`src/rtl/xillybus_apfifo_bridge.sv`:
```
// Xillybus 128-bit stream pair to HLS ap_fifo bridge: FIFO A feeds the accelerator
// (FWFT read side); FIFO B returns results to the host with EOF sequencing and flush on close.
module xillybus_apfifo_bridge #(
   parameter int DATA_W = 128,
   parameter int ADDR_W = 4
) (
   input  logic              bus_clk,
   input  logic              reset,
   // host -> FPGA stream
   input  logic              user_w_write_128_wren,
   input  logic [DATA_W-1:0] user_w_write_128_data,
   output logic              user_w_write_128_full,
   input  logic              user_w_write_128_open,
   // FPGA -> host stream
   input  logic              user_r_read_128_rden,
   output logic [DATA_W-1:0] user_r_read_128_data,
   output logic              user_r_read_128_empty,
   output logic              user_r_read_128_eof,
   input  logic              user_r_read_128_open,
   // accelerator ap_fifo read port
   output logic [DATA_W-1:0] in_dout,
   output logic              in_empty_n,
   input  logic              in_read,
   output logic              in_closed,
   // accelerator ap_fifo write port
   input  logic [DATA_W-1:0] out_din,
   output logic              out_full_n,
   input  logic              out_write,
   input  logic              out_last,
   // status
   output logic              overflow
);

   localparam int                DEPTH    = 1 << ADDR_W;
   localparam logic [ADDR_W:0]   FULL_CNT = (ADDR_W + 1)'(DEPTH);
   localparam logic [ADDR_W:0]   CNT_ONE  = (ADDR_W + 1)'(1);
   localparam logic [ADDR_W-1:0] PTR_ONE  = ADDR_W'(1);

   typedef enum logic [1:0] {
      RD_CLOSED = 2'd0,
      RD_STREAM = 2'd1,
      RD_DRAIN  = 2'd2,
      RD_EOF    = 2'd3
   } rd_state_t;

   // ------------------------------------------------------------------
   // FIFO A: host -> accelerator
   // ------------------------------------------------------------------
   logic [DATA_W-1:0] mem_a [DEPTH];
   logic [ADDR_W-1:0] wptr_a, rptr_a;
   logic [ADDR_W:0]   cnt_a;
   logic              full_a, empty_a, push_a, pop_a, drop_a;

   assign full_a  = (cnt_a == FULL_CNT);
   assign empty_a = (cnt_a == '0);
   assign pop_a   = in_read && !empty_a;
   // A pop frees the slot this cycle, so a push at full is still taken.
   assign push_a  = user_w_write_128_wren && (!full_a || pop_a);
   assign drop_a  = user_w_write_128_wren && !push_a;

   // NOTE: storage arrays carry no reset; only pointers and counts define
   // which entries are valid, and leaving the RAM unreset lets it map to block/distributed RAM.
   always_ff @(posedge bus_clk) begin
      if (push_a) mem_a[wptr_a] <= user_w_write_128_data;
   end

   // NOTE: every clocked state update uses non-blocking assignment so all
   // registers see pre-edge values regardless of statement order.
   always_ff @(posedge bus_clk) begin
      if (reset) begin
         wptr_a <= '0;
         rptr_a <= '0;
         cnt_a  <= '0;
      end else begin
         if (push_a) wptr_a <= wptr_a + PTR_ONE;
         if (pop_a)  rptr_a <= rptr_a + PTR_ONE;
         case ({push_a, pop_a})
            2'b10:   cnt_a <= cnt_a + CNT_ONE;
            2'b01:   cnt_a <= cnt_a - CNT_ONE;
            default: cnt_a <= cnt_a;
         endcase
      end
   end

   assign user_w_write_128_full = full_a;
   assign in_dout               = mem_a[rptr_a];
   assign in_empty_n            = !empty_a;
   assign in_closed             = !user_w_write_128_open && empty_a;

   // ------------------------------------------------------------------
   // FIFO B: accelerator -> host, controlled by the read-channel FSM
   // ------------------------------------------------------------------
   logic [DATA_W-1:0] mem_b [DEPTH];
   logic [ADDR_W-1:0] wptr_b, rptr_b;
   logic [ADDR_W:0]   cnt_b;
   logic              full_b, empty_b;
   logic              push_b, pop_b, drop_b, flush_b;
   logic [DATA_W-1:0] rd_data_q;
   logic              eof_q;
   rd_state_t         state, state_nxt;

   assign full_b  = (cnt_b == FULL_CNT);
   assign empty_b = (cnt_b == '0);

   // NOTE: combinational blocks assign every output a default first, so no
   // path through the case/if tree can leave a signal unassigned (no latch).
   always_comb begin
      state_nxt  = state;
      out_full_n = 1'b0;
      push_b     = 1'b0;
      pop_b      = 1'b0;
      drop_b     = 1'b0;
      flush_b    = 1'b0;

      case (state)
         RD_CLOSED: begin
            out_full_n = 1'b1;
            if (user_r_read_128_open) state_nxt = RD_STREAM;
         end
         RD_STREAM: begin
            out_full_n = !full_b;
            push_b     = out_write && !full_b;
            drop_b     = out_write && full_b;
            pop_b      = user_r_read_128_rden && !empty_b;
            if (push_b && out_last) state_nxt = RD_DRAIN;
         end
         RD_DRAIN: begin
            pop_b = user_r_read_128_rden && !empty_b;
            if (empty_b) state_nxt = RD_EOF;
         end
         RD_EOF: begin
            state_nxt = RD_EOF;
         end
         default: begin
            state_nxt = RD_CLOSED;
         end
      endcase

      // Closing the read file overrides everything on this edge.
      if (!user_r_read_128_open) begin
         state_nxt = RD_CLOSED;
         flush_b   = 1'b1;
         push_b    = 1'b0;
         pop_b     = 1'b0;
         drop_b    = 1'b0;
      end
   end

   always_ff @(posedge bus_clk) begin
      if (push_b) mem_b[wptr_b] <= out_din;
   end

   always_ff @(posedge bus_clk) begin
      if (reset) begin
         state     <= RD_CLOSED;
         wptr_b    <= '0;
         rptr_b    <= '0;
         cnt_b     <= '0;
         rd_data_q <= '0;
         eof_q     <= 1'b0;
      end else begin
         state <= state_nxt;
         eof_q <= (state_nxt == RD_EOF);
         if (flush_b) begin
            wptr_b <= '0;
            rptr_b <= '0;
            cnt_b  <= '0;
         end else begin
            if (push_b) wptr_b <= wptr_b + PTR_ONE;
            if (pop_b) begin
               rptr_b    <= rptr_b + PTR_ONE;
               rd_data_q <= mem_b[rptr_b];
            end
            case ({push_b, pop_b})
               2'b10:   cnt_b <= cnt_b + CNT_ONE;
               2'b01:   cnt_b <= cnt_b - CNT_ONE;
               default: cnt_b <= cnt_b;
            endcase
         end
      end
   end

   assign user_r_read_128_data  = rd_data_q;
   assign user_r_read_128_empty = empty_b;
   assign user_r_read_128_eof   = eof_q;

   // ------------------------------------------------------------------
   // Sticky overflow from either FIFO
   // ------------------------------------------------------------------
   always_ff @(posedge bus_clk) begin
      if (reset)                 overflow <= 1'b0;
      else if (drop_a || drop_b) overflow <= 1'b1;
   end

endmodule

```
`config.mk`:
```
export PLATFORM = ihp-sg13g2
export DESIGN_NAME = xillybus_apfifo_bridge
export DESIGN_NICKNAME = d
export VERILOG_FILES = /design/src/rtl/xillybus_apfifo_bridge.sv
export SDC_FILE = /design/constraint.sdc
export NUM_CORES = 2
export LEC_CHECK = 0
export BUFFER_PORTS_ARGS = -buffer_cell sg13g2_buf_4
export CAP_MARGIN = 20
export CORE_MARGIN = 18
export CORE_UTILIZATION = 50
export DETAILED_ROUTE_END_ITERATION = 10
export PLACE_DENSITY = 0.72
export SYNTH_ARGS = -nofsm -noshare
export SYNTH_HDL_FRONTEND = slang
export SYNTH_SLANG_ARGS = --single-unit
```
`constraint.sdc`:
```
create_clock -name bus_clk -period 1.7 [get_ports bus_clk]
set_clock_uncertainty 0.1 [all_clocks]
set_input_delay 0.085 -clock bus_clk [delete_from_list [all_inputs] [get_ports bus_clk]]
set_output_delay 0.085 -clock bus_clk [all_outputs]
set_load 0.005 [all_outputs]
```
Yosys cells after proc, flatten, opt, wreduce, memory -nomap -nowiden
Memory sizes are Yosys's and may differ from the RTL's. A register that Yosys moved wholly into a read port is not among the register bits.
Index checks and enable logic that the tools add are counted.
Storage, ports and cells
  register bits: 30
  bits of input ports: 265
  logic and storage cells: 73
  output and inout port bits: 263
  memories kept: 2
  RAM bits: 4096
Cells by class
  $add $sub $neg: 8
  bitwise gates (word level): 1
  equality and inequality tests: 10
  multiplexer cells: 19
  reduce and logical (&&, ||, !) cells: 24
Memories
  mem_a: depth 16, width 128, read ports 1, clocked after Yosys merged registers in 1, wr ports 1, RTL line 49  | logic [DATA_W-1:0] mem_a [DEPTH];
  mem_b: depth 16, width 128, read ports 1, clocked after Yosys merged registers in 1, wr ports 1, RTL line 93  | logic [DATA_W-1:0] mem_b [DEPTH];
Operators with widths (number)
  $pmux W5 S2: 2
  $add A4 B1 Y4 const B: 4
  $add A5 B1 Y5 const B: 2
  $eq A2 B2 Y1 const B: 5
  $eq A5 B5 Y1 const B: 2
  $logic_not A5 Y1: 2
  $mux W1: 10
  $sub A5 B1 Y5 const B: 2
  $logic_and A1 B1 Y1: 8
  $mux W4: 2
  $pmux W2 S4: 1
  $eq A2 B1 Y1 const B: 3
  $logic_not A1 Y1: 6
  $mux W2: 3
  $reduce_bool A2 Y1: 2
  $reduce_or A2 Y1: 2
  $logic_not A2 Y1: 1
  $logic_or A1 B1 Y1: 2
  $pmux W1 S2: 1
  $reduce_and A2 Y1: 1
  $not A1 Y1: 1

Logic depth before layout (Yosys ltp)
  depth after elaboration: 8
  gate-level depth with buffers: 12
  mapped depth without buffers: 5

Worst setup path after synthesis
OpenSTA, ideal clock, no wires.
  path kind: register -> register
  from: register state[1]
  to: memory mem_b[11][100]
  clock period less this slack: 1.598 ns
  buffers on the path: 7
  data arrival time: 1.376 ns
  stages on the path, launching flop included: 13
  path slack: 0.102 ns
  setup time: 0.122 ns
  data required time: 1.478 ns
  cells stage by stage: dfrbpq_1 > buf_8 > nand3b_1 > buf_4 > or2_1 > buf_8 > or4_1 > buf_2 > nor3_2 > buf_4 > buf_8 > buf_8 > mux2_1
Between the ends
  word-level cells in the longest chain between the ends: 5
Ends and longest elaborated chain
  start: declaration: RTL line 100  | rd_state_t state, state_nxt;
  start signal: assignment: RTL line 162  | state <= state_nxt;
  $eq A2 B1 Y1: RTL line 115  | case (state)
  $mux W1: RTL line 115
  $mux W1: RTL line 140  | if (!user_r_read_128_open) begin
  $mux W1: RTL line 150  | if (push_b) mem_b[wptr_b] <= out_din;
  $mux W1 (implied by the code): RTL line 150
  end: declaration: RTL line 93
No other way between the ends.

==> results.sh <==
export IMPL_multi_input_area_mm2=0.128
export IMPL_die_h_um=880
export IMPL_grt_max_degree=17
export IMPL_ios=528
export IMPL_synth_ff_type="dfrbpq_1"
export IMPL_violations="fanout limit, setup timing"
export IMPL_numCtsBuffers=730
export IMPL_vias=111377
export IMPL_synth_compound_area_share_pct=1.34
export IMPL_synthCells=11944
export IMPL_root_buffer="buf_16"
export IMPL_tns_ps=-58030
export IMPL_whs_ps=213
export IMPL_cp_required_ps=1510
export IMPL_n_tap_cell=0
export IMPL_synth_cell_types=36
export IMPL_track_usage_pct=11.0
export IMPL_core_mm2=0.711
export IMPL_yosys_area_share_simple_pct=0.915
export IMPL_worstPathArrival_ps=1960
export IMPL_p_leak_uw=20.1
export IMPL_yosysSeqAreaShare_pct=58.6
export IMPL_path_clk_slew_ps=20
export IMPL_htree_num_levels=7
export IMPL_grt_pass1_vias=123081
export IMPL_die_w_um=880
export IMPL_finalMaxSlewViolations=0
export IMPL_worstSetupStartpointType="flip-flop"
export IMPL_synthTopCellsByArea="dfrbpq_1 59%, mux2_1 22%, mux4_1 12%"
export IMPL_avgSynthCellArea_um2=29.8
export IMPL_synth_xor_area_share_pct=0.0774
export IMPL_muxShareOfSynthArea_pct=33.6
export IMPL_min_path_type="flip-flop to flip-flop"
export IMPL_r2r_start="cnt_b[1]"
export IMPL_setup_viol=659
export IMPL_start_util_pct=50.1
export IMPL_critPathKind="flip-flop to primary output"
export IMPL_antenna_found_initial=37
export IMPL_syn_area_mm2=0.356
export IMPL_crit_path_end_kind="primary output"
export IMPL_fanout_violations=4
export IMPL_routed_wl_um=681000
export IMPL_synth_comb_area_leader="multiplexers"
export IMPL_drive_gt1_share_pct=14.4
export IMPL_io_buffer_count=527
export IMPL_ys_seq_elements=4258
export IMPL_fin_crit_sh_pct=126
export IMPL_nets=19239
export IMPL_synthMostInstantiatedCell="mux2_1"
export IMPL_tightest_slew_ps=432
export IMPL_placed_area_mm2=0.404
export IMPL_grt_pass1_wl_um=997000
export IMPL_regArea_mm2=0.209
export IMPL_peakVddDrop_mv=18.1
export IMPL_synthTopCellsByCount="4273 x mux2_1, 4258 x dfrbpq_1, 1107 x mux4_1"
export IMPL_powerDensity_mw_per_mm2=585
export IMPL_die_area_mm2=0.774
export IMPL_syn2layout_area_growth_pct=28.9
export IMPL_wl_per_cell_um=35.9
export IMPL_synth_warnings=1
export IMPL_clk_latency_ps=580
export IMPL_final_cell_area_mm2=0.459
export IMPL_viasPerCell=5.86
export IMPL_hold_viol_final=0
export IMPL_numClockSinks=4258
export IMPL_ant_nets=0
export IMPL_dr_first_iter_drc_count=4625
export IMPL_cts_tree="built"
export IMPL_slew_headroom_pct=82.8
export IMPL_routabilityCongestion=0.494
export IMPL_num_rows=223
export IMPL_fillers=29687
export IMPL_setup_ws_ps=-449
export IMPL_clk_path_buf_depth=5
export IMPL_hpwl_um=496000
export IMPL_fin_util_pct=64.6
export IMPL_rsz0062_at_grt="true"
export IMPL_max_freq_ghz=0.465
export IMPL_min_delay_start="mem_a[11][2]"
export IMPL_drc_errors=0
export IMPL_drv_cap=0
export IMPL_outcome="complete, but fails checks"
export IMPL_crit_fanout=7
export IMPL_yosysTopAreaCell="dfrbpq_1"
export IMPL_overflow=0
export IMPL_dr_pass1_iters=5
export IMPL_fin_crit_ps=2150
export IMPL_synth_top_area_share_pct=58.6
[state kept, by name, summed over array words and instances, names as in the netlist, named ones only]
register,cells
cnt_a,5
state,2
mem_b,2048
cnt_b,5
wptr_b,4
user_r_read_128_eof,1
user_r_read_128_data,128
overflow,1
mem_a,2048
rptr_b,4
rptr_a,4
wptr_a,4
[where the power goes]
group	switching, uW	internal, uW	total [uW]
clock network	31500	64300	95900
logic	10200	15600	25800
registers	2270	144000	147000
[kinds of logic (layout without fill, tap and decap cells)]
kind of cell              Yosys count  in the layout
xor gates and xnor gates           19             19
and+or+nand+nor                   364            364
DFF                              4258           4258
buffers and inverters            1423           4216
other                               1           4259
muxes                            5380           5380
AOI/OAI and AO/OA                 499            499
[timing repair]
| action | CTS | global route |
|---|---|---|
| setup buffers | 139 | 137 |
| hold buffers | 524 | 8 |
| hold endpoints to repair | 4258 | 40 |
| pin swaps | 45 | 37 |
| endpoints found under the setup margin | 1047 | 3218 |
| gates resized for setup | 640 | 315 |
[routing by layer]
layer / up-vias / wire, um / GRT usage, %
Metal1: 58708 / - / -
Metal5: - / 494 / 0
Metal3: 1089 / 303000 / 18.1
Metal4: 61 / 8740 / 0.122
Metal2: 51519 / 369000 / 26.3
[critical path, stage by stage (launching register included)]
cell and delay, ps:
dfrbpq_2 220, buf_16 100, buf_1 90, buf_8 80, buf_8 80, mux4_1 200
a21oi_1 70, o21ai_1 360, buf_4 210
[worst paths after layout]
path	end	slack, ps	cells after the start
setup / recovery	in_dout[79]	-450	8
hold reg to reg	mem_a[11][2]	210	1
setup reg to reg	user_r_read_128_data[85]	-140	10
hold / removal	mem_a[11][2]	210	1
[layout make-up]
type	count	share of cell area [%]
sequential	4258	45.4
multi-input combinational	6262	28.0
timing repair buffer	3448	12.4
clock buffer	752	7.43
tie	4258	6.73
inverter	16	0.0190
antenna	1	0.00119
[stage by stage]
stage          total power [uW]  cells  setup slack [ps]
2_1_floorplan            162000  16201               102
3_3_place_gp             170000  17462             -79.7
3_5_place_dp             171000  17462             -86.8
4_1_cts                  268000  18873              -715
5_1_grt                  275000  18995              -807
6_report                 268000  18995              -449
[layout by cell type, fill, tap and decap left out, drive strengths merged, types with 64 or more instances in the layout]
| master | instances |
|---|---|
| nor2b | 167 |
| buf | 3669 |
| a21oi | 185 |
| tiehi | 4258 |
| nand2 | 64 |
| mux4 | 1107 |
| dlygate4sd3 | 531 |
| o21ai | 176 |
| mux2 | 4273 |
| dfrbpq | 4258 |
| a22oi | 132 |
No activity file was read; power rests on OpenSTA's default activity.
